===== src/rtl/uart_pkg.sv =====
// Shared UART definitions: FSM state encodings, oversampling ratio and baud divider math.
// With UART_RX_PARITY_EN defined the state type widens to 3 bits to hold PARITY.
package uart_pkg;

  localparam int OVERSAMPLE = 16;

`ifdef UART_RX_PARITY_EN
  typedef enum logic [2:0] {
    IDLE   = 3'b000,
    START  = 3'b001,
    DATA   = 3'b010,
    STOP   = 3'b011,
    PARITY = 3'b100
  } uart_state_t;
`else
  typedef enum logic [1:0] {
    IDLE  = 2'b00,
    START = 2'b01,
    DATA  = 2'b10,
    STOP  = 2'b11
  } uart_state_t;
`endif

  // Clocks per oversample tick, rounded to nearest.
  function automatic int calc_tick_div(input int clk_freq, input int baud_rate);
    return (clk_freq + (baud_rate * OVERSAMPLE) / 2) / (baud_rate * OVERSAMPLE);
  endfunction

endpackage


===== src/rtl/baud_rate_gen.sv =====
// Free-running oversample tick generator: o_tick is high for one clk every TICK_DIV clocks.
// Shared between the UART receiver and transmitter.
module baud_rate_gen #(
  parameter int TICK_DIV = 163
) (
  input  logic clk,
  input  logic rst,
  output logic o_tick
);

  localparam int CW = (TICK_DIV > 1) ? $clog2(TICK_DIV) : 1;
  localparam logic [CW-1:0] CNT_LAST = CW'(TICK_DIV - 1);

  logic [CW-1:0] cnt_r;
  logic          tick_r;

  // Divider counter with registered tick output.
  always_ff @(posedge clk) begin
    if (rst) begin
      cnt_r  <= '0;
      tick_r <= 1'b0;
    end else if (cnt_r == CNT_LAST) begin
      cnt_r  <= '0;
      tick_r <= 1'b1;
    end else begin
      cnt_r  <= cnt_r + CW'(1);
      tick_r <= 1'b0;
    end
  end

  assign o_tick = tick_r;

endmodule


===== src/rtl/uart_rx.sv =====
// 8N1 UART receiver with 16x oversampling and a two-flop input synchronizer.
// Optional even-parity checking is enabled by defining UART_RX_PARITY_EN.
module uart_rx
  import uart_pkg::*;
#(
  parameter int DBIT      = 8,
  parameter int SB_TICK   = 16,
  parameter int CLK_FREQ  = 50000000,
  parameter int BAUD_RATE = 19200,
  parameter int TICK_DIV  = calc_tick_div(CLK_FREQ, BAUD_RATE)
) (
  input  logic            clk,
  input  logic            rst,
  input  logic            i_rx,
  output logic            o_rx_done,
  output logic [DBIT-1:0] o_data,
  output logic            o_frame_err
`ifdef UART_RX_PARITY_EN
  ,
  output logic            o_parity_err
`endif
);

  localparam int SCW = $clog2((SB_TICK > OVERSAMPLE) ? SB_TICK : OVERSAMPLE);
  localparam int NCW = (DBIT > 1) ? $clog2(DBIT) : 1;
  localparam logic [SCW-1:0] S_MID   = SCW'(OVERSAMPLE / 2 - 1);
  localparam logic [SCW-1:0] S_LAST  = SCW'(OVERSAMPLE - 1);
  localparam logic [SCW-1:0] SB_LAST = SCW'(SB_TICK - 1);
  localparam logic [NCW-1:0] N_LAST  = NCW'(DBIT - 1);
`ifdef UART_RX_PARITY_EN
  localparam uart_state_t AFTER_DATA = PARITY;

  // High when data plus parity bit hold an odd number of ones.
  function automatic logic even_parity_fail(input logic [DBIT-1:0] d, input logic p);
    return ^{d, p};
  endfunction
`else
  localparam uart_state_t AFTER_DATA = STOP;
`endif

  logic            rx_meta_r, rx_sync_r, rx_s, s_tick;
  uart_state_t     state_r, state_nxt;
  logic [SCW-1:0]  s_cnt_r, s_cnt_nxt;
  logic [NCW-1:0]  n_cnt_r, n_cnt_nxt;
  logic [DBIT-1:0] b_r, b_nxt, data_r, data_nxt;
  logic            rx_done_r, rx_done_nxt, frame_err_r, frame_err_nxt, stop_hit_s;
`ifdef UART_RX_PARITY_EN
  logic            par_r, par_nxt, parity_err_r, parity_err_nxt;
`endif

  baud_rate_gen #(.TICK_DIV(TICK_DIV)) u_baud (
    .clk    (clk),
    .rst    (rst),
    .o_tick (s_tick)
  );

  // Two-flop synchronizer for the asynchronous line, idling high.
  always_ff @(posedge clk) begin
    if (rst) begin
      rx_meta_r <= 1'b1;
      rx_sync_r <= 1'b1;
    end else begin
      rx_meta_r <= i_rx;
      rx_sync_r <= rx_meta_r;
    end
  end
  assign rx_s = rx_sync_r;

  // State, counters, shift register and registered outputs.
  always_ff @(posedge clk) begin
    if (rst) begin
      state_r     <= IDLE;
      s_cnt_r     <= '0;
      n_cnt_r     <= '0;
      b_r         <= '0;
      data_r      <= '0;
      rx_done_r   <= 1'b0;
      frame_err_r <= 1'b0;
`ifdef UART_RX_PARITY_EN
      par_r        <= 1'b0;
      parity_err_r <= 1'b0;
`endif
    end else begin
      state_r     <= state_nxt;
      s_cnt_r     <= s_cnt_nxt;
      n_cnt_r     <= n_cnt_nxt;
      b_r         <= b_nxt;
      data_r      <= data_nxt;
      rx_done_r   <= rx_done_nxt;
      frame_err_r <= frame_err_nxt;
`ifdef UART_RX_PARITY_EN
      par_r        <= par_nxt;
      parity_err_r <= parity_err_nxt;
`endif
    end
  end

  // Next-state and counter logic; counters only move on oversample ticks.
  always_comb begin
    state_nxt = state_r;
    s_cnt_nxt = s_cnt_r;
    n_cnt_nxt = n_cnt_r;
    b_nxt     = b_r;
`ifdef UART_RX_PARITY_EN
    par_nxt   = par_r;
`endif
    case (state_r)
      IDLE: begin
        if (!rx_s) begin
          state_nxt = START;
          s_cnt_nxt = '0;
        end else begin
          state_nxt = IDLE;
        end
      end
      START: begin
        if (s_tick && (s_cnt_r == S_MID)) begin
          if (!rx_s) begin
            state_nxt = DATA;
            s_cnt_nxt = '0;
            n_cnt_nxt = '0;
          end else begin
            state_nxt = IDLE;
          end
        end else if (s_tick) begin
          s_cnt_nxt = s_cnt_r + SCW'(1);
        end else begin
          state_nxt = START;
        end
      end
      DATA: begin
        if (s_tick && (s_cnt_r == S_LAST)) begin
          s_cnt_nxt = '0;
          b_nxt     = {rx_s, b_r[DBIT-1:1]};
          if (n_cnt_r == N_LAST) begin
            state_nxt = AFTER_DATA;
          end else begin
            n_cnt_nxt = n_cnt_r + NCW'(1);
          end
        end else if (s_tick) begin
          s_cnt_nxt = s_cnt_r + SCW'(1);
        end else begin
          state_nxt = DATA;
        end
      end
`ifdef UART_RX_PARITY_EN
      PARITY: begin
        if (s_tick && (s_cnt_r == S_LAST)) begin
          s_cnt_nxt = '0;
          par_nxt   = rx_s;
          state_nxt = STOP;
        end else if (s_tick) begin
          s_cnt_nxt = s_cnt_r + SCW'(1);
        end else begin
          state_nxt = PARITY;
        end
      end
`endif
      STOP: begin
        if (s_tick && (s_cnt_r == SB_LAST)) begin
          state_nxt = IDLE;
        end else if (s_tick) begin
          s_cnt_nxt = s_cnt_r + SCW'(1);
        end else begin
          state_nxt = STOP;
        end
      end
      default: begin
        state_nxt = IDLE;
      end
    endcase
  end

  // Output decode at the final stop-bit sample.
  always_comb begin
    stop_hit_s    = (state_r == STOP) && s_tick && (s_cnt_r == SB_LAST);
    rx_done_nxt   = 1'b0;
    frame_err_nxt = 1'b0;
    data_nxt      = data_r;
`ifdef UART_RX_PARITY_EN
    parity_err_nxt = 1'b0;
`endif
    if (stop_hit_s && rx_s) begin
      rx_done_nxt = 1'b1;
      data_nxt    = b_r;
`ifdef UART_RX_PARITY_EN
      parity_err_nxt = even_parity_fail(b_r, par_r);
`endif
    end else if (stop_hit_s) begin
      frame_err_nxt = 1'b1;
    end else begin
      rx_done_nxt = 1'b0;
    end
  end

  assign o_rx_done   = rx_done_r;
  assign o_frame_err = frame_err_r;
  assign o_data      = data_r;
`ifdef UART_RX_PARITY_EN
  assign o_parity_err = parity_err_r;
`endif

endmodule


===== config.mk =====
export PLATFORM = ihp-sg13g2
export DESIGN_NAME = uart_rx
export DESIGN_NICKNAME = d
export VERILOG_FILES = /design/src/rtl/uart_pkg.sv /design/src/rtl/baud_rate_gen.sv /design/src/rtl/uart_rx.sv
export SDC_FILE = /design/constraint.sdc
export NUM_CORES = 1
export LEC_CHECK = 0
export BUFFER_PORTS_ARGS = -buffer_cell sg13g2_buf_2
export CORE_UTILIZATION = 59
export DETAILED_ROUTE_END_ITERATION = 8
export GPL_ROUTABILITY_DRIVEN = 1
export PLACE_DENSITY_LB_ADDON = 0.25
export SLEW_MARGIN = 0
export SYNTH_ARGS = -nofsm -noshare
export SYNTH_HDL_FRONTEND = slang
export SYNTH_SLANG_ARGS = --single-unit
export TNS_END_PERCENT = 50

===== constraint.sdc =====
create_clock -name clk -period 1.2 [get_ports clk]
set_input_delay 0.24 -clock clk [delete_from_list [all_inputs] [get_ports clk]]
set_output_delay 0.24 -clock clk [all_outputs]
set_load 0.02 [all_outputs]

==> run summary, run 1 <==
worst endpoint required time: 1290 ps
Max Fanout on Critical Path: 8
ant diodes: 0
cell at the root of the clock tree: sg13g2_buf_4
CTS sink cnt: 38
max-cap check violation count: 0
Die Y: 111 um
result of the run: complete, no violations
ratio of cells with drive above 1 in the final layout: 9.89%
clock transition time at the flip-flop clock pins of the worst setup and hold paths: 40 ps
starting density of the core: 63.0%
area added between synthesis and finish: 12.7%
number of detailed-route iterations in the first pass: 4
portion of synthesized cell area occupied by the leading cell type: 54.2%
total power after layout: 2.33 mW
Post-CTS Hold Buffers: 0
shortest period the worst path allows: 1120 ps
net count reported at finish: 266
floorplan die area: 12400 um^2
number of global-route vias before repair: 1437
Slew Viols, Final: 0
HP Start: rst
worst reg-to-reg setup slack: 80 ps
pin count of the biggest net entering global routing: 9
reg-to-reg endpoint: o_data[0]
final worst-path cycle share: 93.1%
buffer depth of the longest clock path: 2
Worst Setup Start Kind: flip-flop
count of yosys warnings during synthesis: 1
final instance area: 3870 um^2
highest-count cells in the layout ignoring fill and taps: sg13g2_nand2_1 (40), sg13g2_dfrbpq_1 (38), sg13g2_tiehi (38), sg13g2_a21oi_1 (20), sg13g2_nor2_1 (15)
pin slew with the least headroom to its limit: 214 ps
Worst Hold Path EP: n_cnt_r[2]
final antenna-violating net count: 0
areal power density over the cells: 602 nW/um^2
via count: 1453
worst endpoint data arrival time: 1200 ps
drt first-iter violations: 121
highest ir drop seen on vdd: 4950 uV
fillers: 263
worst flop-to-flop path startpoint: u_baud.o_tick
first-pass GRT wire length: 8350 um
half-perimeter wire length of the detailed placement result: 3790 um
Final Skew: 3.29 ps
depth of the worst hold-timing path: 2
WL/cell: 18.8 um
average size of a mapped cell: 17.3 um^2
most common library cell in the layout ignoring fill and taps: sg13g2_nand2_1
TritonCTS buffer count: 9
Synth cell types: 30
cell count after placement: 252
dominant cell type by area after synthesis: sg13g2_dfrbpq_1
core outline area: 5450 um^2
antenna violations before repair: 0
setup repair after global routing missed its margin: false
num rows: 19
post-layout instance count excluding filler cells: 263
setup slack of the critical path after layout: 82.8 ps
number of setup violations in the final report: 0
Max-Slew Margin vs Limit: 91.5%
leakage power of the design: 113 nW
I/O pin cnt: 13
number of H-tree branching levels: 3
remaining design rule violation count: 0
Hold Fails Final Rpt: 0
number of instances in the synthesized netlist: 199
Fmax achieved: 895 MHz
#FFs+latches synth: 38
# port buffers: 12
worst hold-check path type: input port to flip-flop
depth of the worst register-to-register path: 4
clock latency at the later pin of the worst-skew pair: 220 ps
Placed Instance Area: 3720 um^2
Die Wd: 111 um
worst slack at placement: 74.4 ps
CTS tree: done
routed via count divided by cell count: 5.52
routability congestion estimate: 0.455
Total Negative Setup Slacks: 0 ps
critical path class: flip-flop to flip-flop
number of max-fanout violations in the final report: 0
critical path capture point type: flip-flop
remaining global-route overflow: 0
Netlist Area Pre-Place: 3430 um^2
part of the Yosys area used for sequential elements: 54.2%
top cells by area, synth: sg13g2_dfrbpq_1 (54%), sg13g2_nand2_1 (8.5%), sg13g2_a21oi_1 (5.3%)
Total Routing Usage GR: 6.19%
Tap Count: 0
Final Routed Wirelength: 4940 um
[how the worst max path moves through the flow]
stage / startpoint / to / slack (ps)
6_report: u_baud.o_tick / o_data[0] / 80
3_3_place_gp: u_baud.o_tick / b_r[1] / 130
3_5_place_dp: u_baud.o_tick / b_r[2] / 70
5_1_grt: u_baud.o_tick / o_data[0] / 10
4_1_cts: u_baud.o_tick / b_r[2] / 50
2_1_floorplan: u_baud.o_tick / n_cnt_r[2] / 250
[cell type report]
type / instances / area [um^2] / share of cell area [%]
Inverter: 6 / 32.7 / 0.844
Clock buffer: 9 / 131 / 3.38
Timing Repair Buffer: 28 / 229 / 5.91
Clock inverter: 2 / 10.9 / 0.281
Tie cell: 38 / 276 / 7.13
Sequential cell: 38 / 1860 / 48.1
Multi-Input combinational cell: 142 / 1330 / 34.3
[cell families (layout without fill, tap and decap cells)]
group                  count (synthesis)  in the layout  share of synthesized area, %
AO/OA/AOI/OAI                         38             38                          11.4
flip-flops                            38             38                          54.2
buffers and inverters                 18             45                          6.87
XOR/XNOR                               8              8                          3.38
other                                  1             38                         0.211
AND/OR/NAND/NOR                       96             96                          23.9
[worst max-delay path: stages (launching register included)]
cell             delay, ps
sg13g2_dfrbpq_1        230
sg13g2_and4_2          270
sg13g2_and4_1          300
sg13g2_nand2_1         110
sg13g2_a21oi_1          80
[per-stage QoR]
step | hold WS [ps] | util (%)
after detailed placement | 282 | 68.4
after global routing | 161 | 71.0
after CTS | 162 | 71.0
after global placement | 282 | 68.4
final | 169 | 71.0
after floorplan | 266 | -
[sequential cells by signal (all words and copies together), names as in the netlist]
name,cells
u_baud.o_tick,1
o_rx_done,1
rx_meta_r,1
o_frame_err,1
rx_s,1
b_r,8
state_r,2
n_cnt_r,3
s_cnt_r,4
u_baud.cnt_r,8
o_data,8
[report_power, final]
group	internal [mW]	switching (mW)
sequential	1.72	0.00916
combinational	0.0175	0.0364
clock	0.279	0.267
total	2.02	0.312
[synthesized netlist by cell type]
master	count
sg13g2_nand2_1	40
sg13g2_dfrbpq_1	38
sg13g2_a21oi_1	20
sg13g2_nor2_1	15
sg13g2_o21ai_1	8
sg13g2_nand2b_1	7
sg13g2_a221oi_1	6
sg13g2_buf_8	6
sg13g2_inv_1	6
sg13g2_nand3_1	6
sg13g2_xor2_1	6
sg13g2_and2_1	4
sg13g2_nor2b_1	4
sg13g2_nor4_1	4
sg13g2_a21o_1	3
sg13g2_nand4_1	3
sg13g2_or2_1	3
sg13g2_and4_1	2
sg13g2_buf_1	2
sg13g2_buf_2	2
sg13g2_buf_4	2
sg13g2_nand3b_1	2
sg13g2_nor3_1	2
sg13g2_xnor2_1	2
sg13g2_a22oi_1	1
sg13g2_and3_1	1
sg13g2_and4_2	1
sg13g2_nand2b_2	1
sg13g2_nor2b_2	1
sg13g2_tiehi	1
[layer usage]
layer / vias to the layer above / wire (um) / global-route usage (%)
Metal1: 796 / - / -
Metal2: 621 / 2740 / 16.2
Metal3: 36 / 2060 / 9.44
Metal4: 0 / 142 / 0
Metal5: - / 0 / 0
[repair_timing]
action / in CTS / in global routing
setup buffers: 0 / 0
gates resized for setup: 0 / 2
endpoints found under the setup margin: 0 / 11
Power figures use the tool's default switching activity.
==> run 2, diff against run 1 <==
--- a/config.mk
+++ b/config.mk
@@ -6,7 +6,9 @@
 export NUM_CORES = 1
 export LEC_CHECK = 0
 export BUFFER_PORTS_ARGS = -buffer_cell sg13g2_buf_2
-export CORE_UTILIZATION = 59
+export CELL_PAD_IN_SITES_DETAIL_PLACEMENT = 1
+export CELL_PAD_IN_SITES_GLOBAL_PLACEMENT = 2
+export CORE_UTILIZATION = 41
 export DETAILED_ROUTE_END_ITERATION = 8
 export GPL_ROUTABILITY_DRIVEN = 1
 export PLACE_DENSITY_LB_ADDON = 0.25
==> run 2 against run 1 <==
Effect of this change: critical path depth did not move; via count up 1.2%; flip-flop and latch count stayed put; core utilization decreased by 22 points; power grew 0.89%; global-route usage is 1.0 points lower; register-to-register slack improved by 20 ps; non-clock buffer count did not move; fmax is 1.5% higher; sequential share of layout area unchanged; combinational power grew 2%; worst setup slack improved by 16 ps; largest power group unchanged; highest routed layer unchanged.
==> run summary, run 2 (synthesis results as in run 1) <==
result of the run: complete, no violations
net count reported at finish: 266 (unchanged)
half-perimeter wire length of the detailed placement result: 4020 um (+6.0%)
TritonCTS buffer count: 9 (unchanged)
starting density of the core: 43.3% (-20 points)
depth of the worst register-to-register path: 4 (unchanged)
worst flop-to-flop path startpoint: u_baud.o_tick
worst slack at placement: 99.1 ps (+24.7 ps)
leakage power of the design: 240 nW (+110%)
depth of the worst hold-timing path: 2 (unchanged)
WL/cell: 20.3 um (+7.8%)
remaining design rule violation count: 0 (unchanged)
critical path capture point type: flip-flop
total power after layout: 2.35 mW (+0.89%)
Worst Setup Start Kind: flip-flop
HP Start: i_rx
number of setup violations in the final report: 0 (unchanged)
# Post-CTS Setup Buffers: 0 (unchanged)
highest ir drop seen on vdd: 4650 uV (-6.1%)
Die Wd: 127 um (+14%)
number of global-route vias before repair: 1645 (+14%)
Post-CTS Hold Buffers: 0 (unchanged)
shortest period the worst path allows: 1100 ps (-16.4 ps)
Slew Viols, Final: 0 (unchanged)
Total Routing Usage GR: 5.19% (-1.0 points)
most common library cell in the layout ignoring fill and taps: sg13g2_nand2_1
cell at the root of the clock tree: sg13g2_buf_4
Final Routed Wirelength: 5330 um (+7.8%)
CTS sink cnt: 38 (unchanged)
I/O pin cnt: 13 (unchanged)
worst endpoint required time: 1300 ps (about the same)
via count: 1470 (+1.2%)
buffer depth of the longest clock path: 2 (unchanged)
routability congestion estimate: 0.454 (-0.18%)
Tap Count: 0 (unchanged)
Total Negative Setup Slacks: 0 ps (unchanged)
end-of-flow core utilization: 48.8% (-22 points)
clock transition time at the flip-flop clock pins of the worst setup and hold paths: 40 ps (about the same)
number of detailed-route iterations in the first pass: 4 (unchanged)
Worst Hold Path EP: rx_meta_r
total of cells resized after clock tree synthesis: 0 (unchanged)
Max-Slew Margin vs Limit: 91.6% (+0.17 points)
fillers: 567 (+120%)
worst hold slack across all endpoints: 184 ps (+15.0 ps)
drt first-iter violations: 57 (-53%)
routed via count divided by cell count: 5.59 (+1.2%)
final worst-path cycle share: 91.7% (-1.4 points)
ant diodes: 0 (unchanged)
Max Fanout on Critical Path: 8 (unchanged)
# port buffers: 12 (unchanged)
Fmax achieved: 908 MHz (+1.5%)
first-pass GRT wire length: 9300 um (+11%)
max-cap check violation count: 0 (unchanged)
number of H-tree branching levels: 3 (unchanged)
reg-to-reg endpoint: o_data[3]
critical path class: flip-flop to flip-flop
pin slew with the least headroom to its limit: 210 ps (-4.32 ps)
floorplan die area: 16000 um^2 (+29%)
worst endpoint data arrival time: 1200 ps (about the same)
worst reg-to-reg setup slack: 100 ps (+20 ps)
remaining global-route overflow: 0 (unchanged)
area added between synthesis and finish: 12.7% (unchanged)
areal power density over the cells: 607 nW/um^2 (+0.89%)
num rows: 23 (+4)
setup repair after global routing missed its margin: false
setup slack of the critical path after layout: 99.2 ps (+16.4 ps)
CP Launch Point: u_baud.o_tick
Die Y: 127 um (+14%)
clock latency at the later pin of the worst-skew pair: 220 ps (about the same)
worst hold-check path type: input port to flip-flop
Final Skew: 3.25 ps (-0.0412 ps)
antenna violations before repair: 0 (unchanged)
Hold Fails Final Rpt: 0 (unchanged)
core outline area: 7930 um^2 (+46%)
final antenna-violating net count: 0 (unchanged)
CTS tree: done
highest-count cells in the layout ignoring fill and taps: sg13g2_nand2_1 (40), sg13g2_dfrbpq_1 (38), sg13g2_tiehi (38), sg13g2_a21oi_1 (20), sg13g2_nor2_1 (15)
pin count of the biggest net entering global routing: 9 (unchanged)
number of max-fanout violations in the final report: 0 (unchanged)
ratio of cells with drive above 1 in the final layout: 9.89% (unchanged)
[run 2: cell counts in the layout (fill, tap and decap cells not counted)]
No cell type changed its count.
[run 2: stage by stage]
step                      area [um^2]  cells
after floorplan                  3700    236
after global placement           3730    252
after detailed placement         3730    252
after CTS                        3870    263
after global routing             3870    263
final                            3870    263
[run 2: metal layers]
layer	part of all wire (%)	routed length [um]	vias up	global-route usage (%)
Metal4	0.36	19	0	0
Metal1	-	-	789	-
Metal3	45	2370	4	8.47
Metal5	0	0	-	0
Metal2	55	2930	677	12.8
[run 2: power by group]
group / internal (mW) / total (mW) / switching [mW]
registers: 1.72 / 1.73 / 0.00995
clock network: 0.280 / 0.566 / 0.286
logic: 0.0179 / 0.0550 / 0.0370
[run 2: how the worst max path moves through the flow]
stage	slack [ps]	cells after the start	to
after detailed placement	100	4	o_data[7]
after global routing	10	5	state_r[1]
after CTS	90	5	b_r[5]
after floorplan	250	5	n_cnt_r[2]
after global placement	120	4	o_data[3]
final	100	4	o_data[3]
[run 2: worst max-delay path: stages (launching register included)]
cell and delay, ps:
sg13g2_dfrbpq_1 230, sg13g2_and4_2 260, sg13g2_and4_1 320, sg13g2_nand2_1 100, sg13g2_a21oi_1 70
[run 2: cell type report]
class / instances / area, um^2 / area share [%]
Clock buffer: 9 / 131 / 3.38
Sequential cell: 38 / 1860 / 48.1
Clock inverter: 2 / 10.9 / 0.281
Inverter: 6 / 32.7 / 0.844
Timing Repair Buffer: 28 / 229 / 5.91
Tie cell: 38 / 276 / 7.13
Multi-Input combinational cell: 142 / 1330 / 34.3
==> run 3, diff against run 2 <==
--- a/config.mk
+++ b/config.mk
@@ -5,13 +5,15 @@
 export SDC_FILE = /design/constraint.sdc
 export NUM_CORES = 1
 export LEC_CHECK = 0
+export ABC_AREA = 1
 export BUFFER_PORTS_ARGS = -buffer_cell sg13g2_buf_2
 export CELL_PAD_IN_SITES_DETAIL_PLACEMENT = 1
 export CELL_PAD_IN_SITES_GLOBAL_PLACEMENT = 2
-export CORE_UTILIZATION = 41
+export CORE_UTILIZATION = 39
 export DETAILED_ROUTE_END_ITERATION = 8
 export GPL_ROUTABILITY_DRIVEN = 1
 export PLACE_DENSITY_LB_ADDON = 0.25
+export REMOVE_ABC_BUFFERS = 1
 export SLEW_MARGIN = 0
 export SYNTH_ARGS = -nofsm -noshare
 export SYNTH_HDL_FRONTEND = slang
==> run 3 against run 2 <==
Effect of this change: global-route usage is 0.28 points lower; power hardly changed; sequential share of layout area up 1.6 points; clock power barely moved; core utilization down 0.61 points; first-iteration DRC count is 18% higher; sequential power is essentially flat; fmax up 2.0%; synthesized area fell by 7.5%; critical endpoint is now o_data[0]; largest power group unchanged.
==> run summary, run 3 <==
result of the run: complete, no violations
critical path class: flip-flop to flip-flop
critical path capture point type: flip-flop
antenna violations before repair: 0 (unchanged)
number of H-tree branching levels: 3 (unchanged)
most frequently used cell type in the post-synthesis netlist: sg13g2_dfrbpq_1
dominant cell type by area after synthesis: sg13g2_dfrbpq_1
TritonCTS buffer count: 9 (unchanged)
remaining global-route overflow: 0 (unchanged)
worst endpoint data arrival time: 1170 ps (-30 ps)
pin count of the biggest net entering global routing: 9 (unchanged)
Placed Instance Area: 3600 um^2 (-3.4%)
pin slew with the least headroom to its limit: 200 ps (-9.40 ps)
post-synthesis xor/xnor area fraction: 0% (-3.4 points)
dominant register cell in the synthesized netlist: sg13g2_dfrbpq_1
Final Skew: 6.26 ps (+3.01 ps)
starting density of the core: 40.7% (-2.6 points)
Post-CTS Hold Buffers: 0 (unchanged)
Metal4 wire len: 115 um (+510%)
shortest period the worst path allows: 1080 ps (-21.7 ps)
Worst Setup Start Kind: flip-flop
#FFs+latches synth: 38 (unchanged)
Max-Slew Margin vs Limit: 92.0% (+0.38 points)
core outline area: 7800 um^2 (-1.6%)
number of detailed-route iterations in the first pass: 4 (unchanged)
portion of synthesized cell area occupied by the leading cell type: 58.6% (+4.4 points)
CP peak stage delay: 210 ps (-110 ps)
buffer depth of the longest clock path: 2 (unchanged)
WL/cell: 18.3 um (-9.6%)
cell at the root of the clock tree: sg13g2_buf_4
CTS tree: done
worst reg-to-reg setup slack: 120 ps (+20 ps)
count of yosys warnings during synthesis: 1 (unchanged)
Die Y: 125 um (-1.0%)
Synth top cells by count: sg13g2_dfrbpq_1 (38), sg13g2_inv_1 (35), sg13g2_nand2_1 (27)
leakage power of the design: 236 nW (-1.6%)
wire length the detailed router placed on Metal2: 2680 um (-8.5%)
final antenna-violating net count: 0 (unchanged)
highest ir drop seen on vdd: 5100 uV (+9.7%)
via count: 1373 (-6.6%)
I/O pin cnt: 13 (unchanged)
Slew Viols, Final: 0 (unchanged)
clock latency at the later pin of the worst-skew pair: 220 ps (about the same)
max-cap check violation count: 0 (unchanged)
Final Routed Wirelength: 4940 um (-7.2%)
highest-count cells in the layout ignoring fill and taps: sg13g2_tiehi (38), sg13g2_inv_1 (37), sg13g2_dfrbpq_1 (34), sg13g2_nand2_1 (27), sg13g2_o21ai_1 (20)
first-pass GRT wire length: 8430 um (-9.3%)
floorplan die area: 15700 um^2 (-2.0%)
num rows: 23 (unchanged)
Simple-Gate Fraction of Synth Area: 22.5% (-1.5 points)
number of setup violations in the final report: 0 (unchanged)
Total Routing Usage GR: 4.91% (-0.28 points)
Total Negative Setup Slacks: 0 ps (unchanged)
part of the Yosys area used for sequential elements: 58.6% (+4.4 points)
number of max-fanout violations in the final report: 0 (unchanged)
Metal3 Routed Length: 2140 um (-9.6%)
most common library cell in the layout ignoring fill and taps: sg13g2_tiehi
setup repair after global routing missed its margin: false
final instance area: 3760 um^2 (-2.8%)
critical path's slowest cell: sg13g2_dfrbpq_2
Die Wd: 125 um (-1.0%)
net count reported at finish: 273 (+2.6%)
remaining design rule violation count: 0 (unchanged)
# port buffers: 12 (unchanged)
top cells by area, synth: sg13g2_dfrbpq_1 (59%), sg13g2_nand2_1 (6.2%), sg13g2_inv_1 (6.0%)
worst hold-check path type: input port to flip-flop
final worst-path cycle share: 89.9% (-1.8 points)
worst endpoint required time: 1300 ps (about the same)
Netlist Area Pre-Place: 3180 um^2 (-7.5%)
Max Fanout on Critical Path: 8 (unchanged)
Synth cell types: 22 (-27%)
combinational family with the most area after synthesis: simple AND/OR/NAND/NOR gates
routability congestion estimate: 0.453 (-0.15%)
areal power density over the cells: 625 nW/um^2 (+2.9%)
number of instances in the synthesized netlist: 202 (+1.5%)
Hold Fails Final Rpt: 0 (unchanged)
area added between synthesis and finish: 18.4%
cell-by-cell trace of the critical path: nand2_2, nor2_2, nand2_2, nor2_2, nand2_2, nor2_2, buf_1, nand2_1, o21ai_1
average size of a mapped cell: 15.7 um^2 (-8.9%)
Fmax achieved: 927 MHz (+2.0%)
half-perimeter wire length of the detailed placement result: 3740 um (-6.9%)
share of the synthesized area in compound gates (AO/OA/AOI/OAI): 11.9% (+0.52 points)
CTS sink cnt: 38 (unchanged)
ratio of cells with drive above 1 in the final layout: 13.7% (+3.8 points)
routed via count divided by cell count: 5.09 (-9.0%)
drt first-iter violations: 67 (+18%)
clock transition time at the flip-flop clock pins of the worst setup and hold paths: 40 ps (about the same)
ant diodes: 0 (unchanged)
Tap Count: 0 (unchanged)
portion of netlist area occupied by mux cells: 0% (unchanged)
number of global-route vias before repair: 1558 (-5.3%)
==> run 3: cell count changes in the layout (fill, tap and decap cells not counted), sizes merged, moves of 6 or more <==
cell / previous run / this run
inv: 8 / 37
o21ai: 8 / 20
nor3: 2 / 12
nand2: 40 / 33
nor2: 15 / 22
a221oi: 6 / 0
xor2: 6 / 0
==> run 3: area by class of cell <==
class | instances | area, um^2
fill | 569 | 4040
sequential | 38 | 1870
multi-input combinational | 125 | 1090
tie | 38 | 276
inverter | 35 | 191
timing repair buffer | 23 | 189
clock buffer | 9 | 131
clock inverter | 2 | 10.9
==> run 3: critical path: cells and delay by family (launching register included) <==
kind | cells | cell delay [ps]
AO/OA/AOI/OAI | 1 | 30
AND/OR/NAND/NOR | 7 | 600
buffers and inverters | 1 | 110
flip-flops | 1 | 210
==> run 3: timing repair <==
| item | CTS | global route |
|---|---|---|
| setup endpoints to repair | 0 | 5 |
| setup buffers | 0 | 1 |
| gates resized for setup | 0 | 5 |
| endpoints found under the hold margin | 0 | 0 |
==> run 3: kinds of logic (layout without fill, tap and decap cells) <==
family / after synthesis / in the layout
AND/OR/NAND/NOR: 84 / 84
other: 1 / 38
AO/OA/AOI/OAI: 41 / 41
buffers and inverters: 38 / 69
flip-flops: 38 / 38
==> run 3: power breakdown <==
group | internal [mW] | total [mW] | switching, mW
Combinational | 0.0168 | 0.0589 | 0.0421
Clock | 0.280 | 0.569 | 0.289
Sequential | 1.72 | 1.72 | 0.00516
Total | 2.01 | 2.35 | 0.336
==> run 3: final timing paths <==
check,startpoint,cells after the start,end
worst min register to register,rx_meta_r,1,rx_s
worst max register to register,u_baud.o_tick,9,o_data[0]
worst min-delay path,i_rx,2,rx_meta_r
worst max-delay path,u_baud.o_tick,9,o_data[0]
==> run 3: stage by stage <==
stage	total power, mW	utilization, %	instances	worst slack [ps]	hold slack (ps)
2_1_floorplan	1.78	-	236	248	253
3_3_place_gp	1.80	46.1	258	118	258
3_5_place_dp	1.80	46.1	258	89.7	261
4_1_cts	2.37	47.9	269	65.6	160
5_1_grt	2.44	48.2	270	1.66	156
6_report	2.35	48.2	270	121	172
==> run 3: routing by layer <==
metal / global-route usage, % / up-vias / share of wire, %
Metal5: 0 / - / 0
Metal4: 0 / 0 / 2.3
Metal3: 7.90 / 19 / 43
Metal2: 12.3 / 581 / 54
Metal1: - / 773 / -
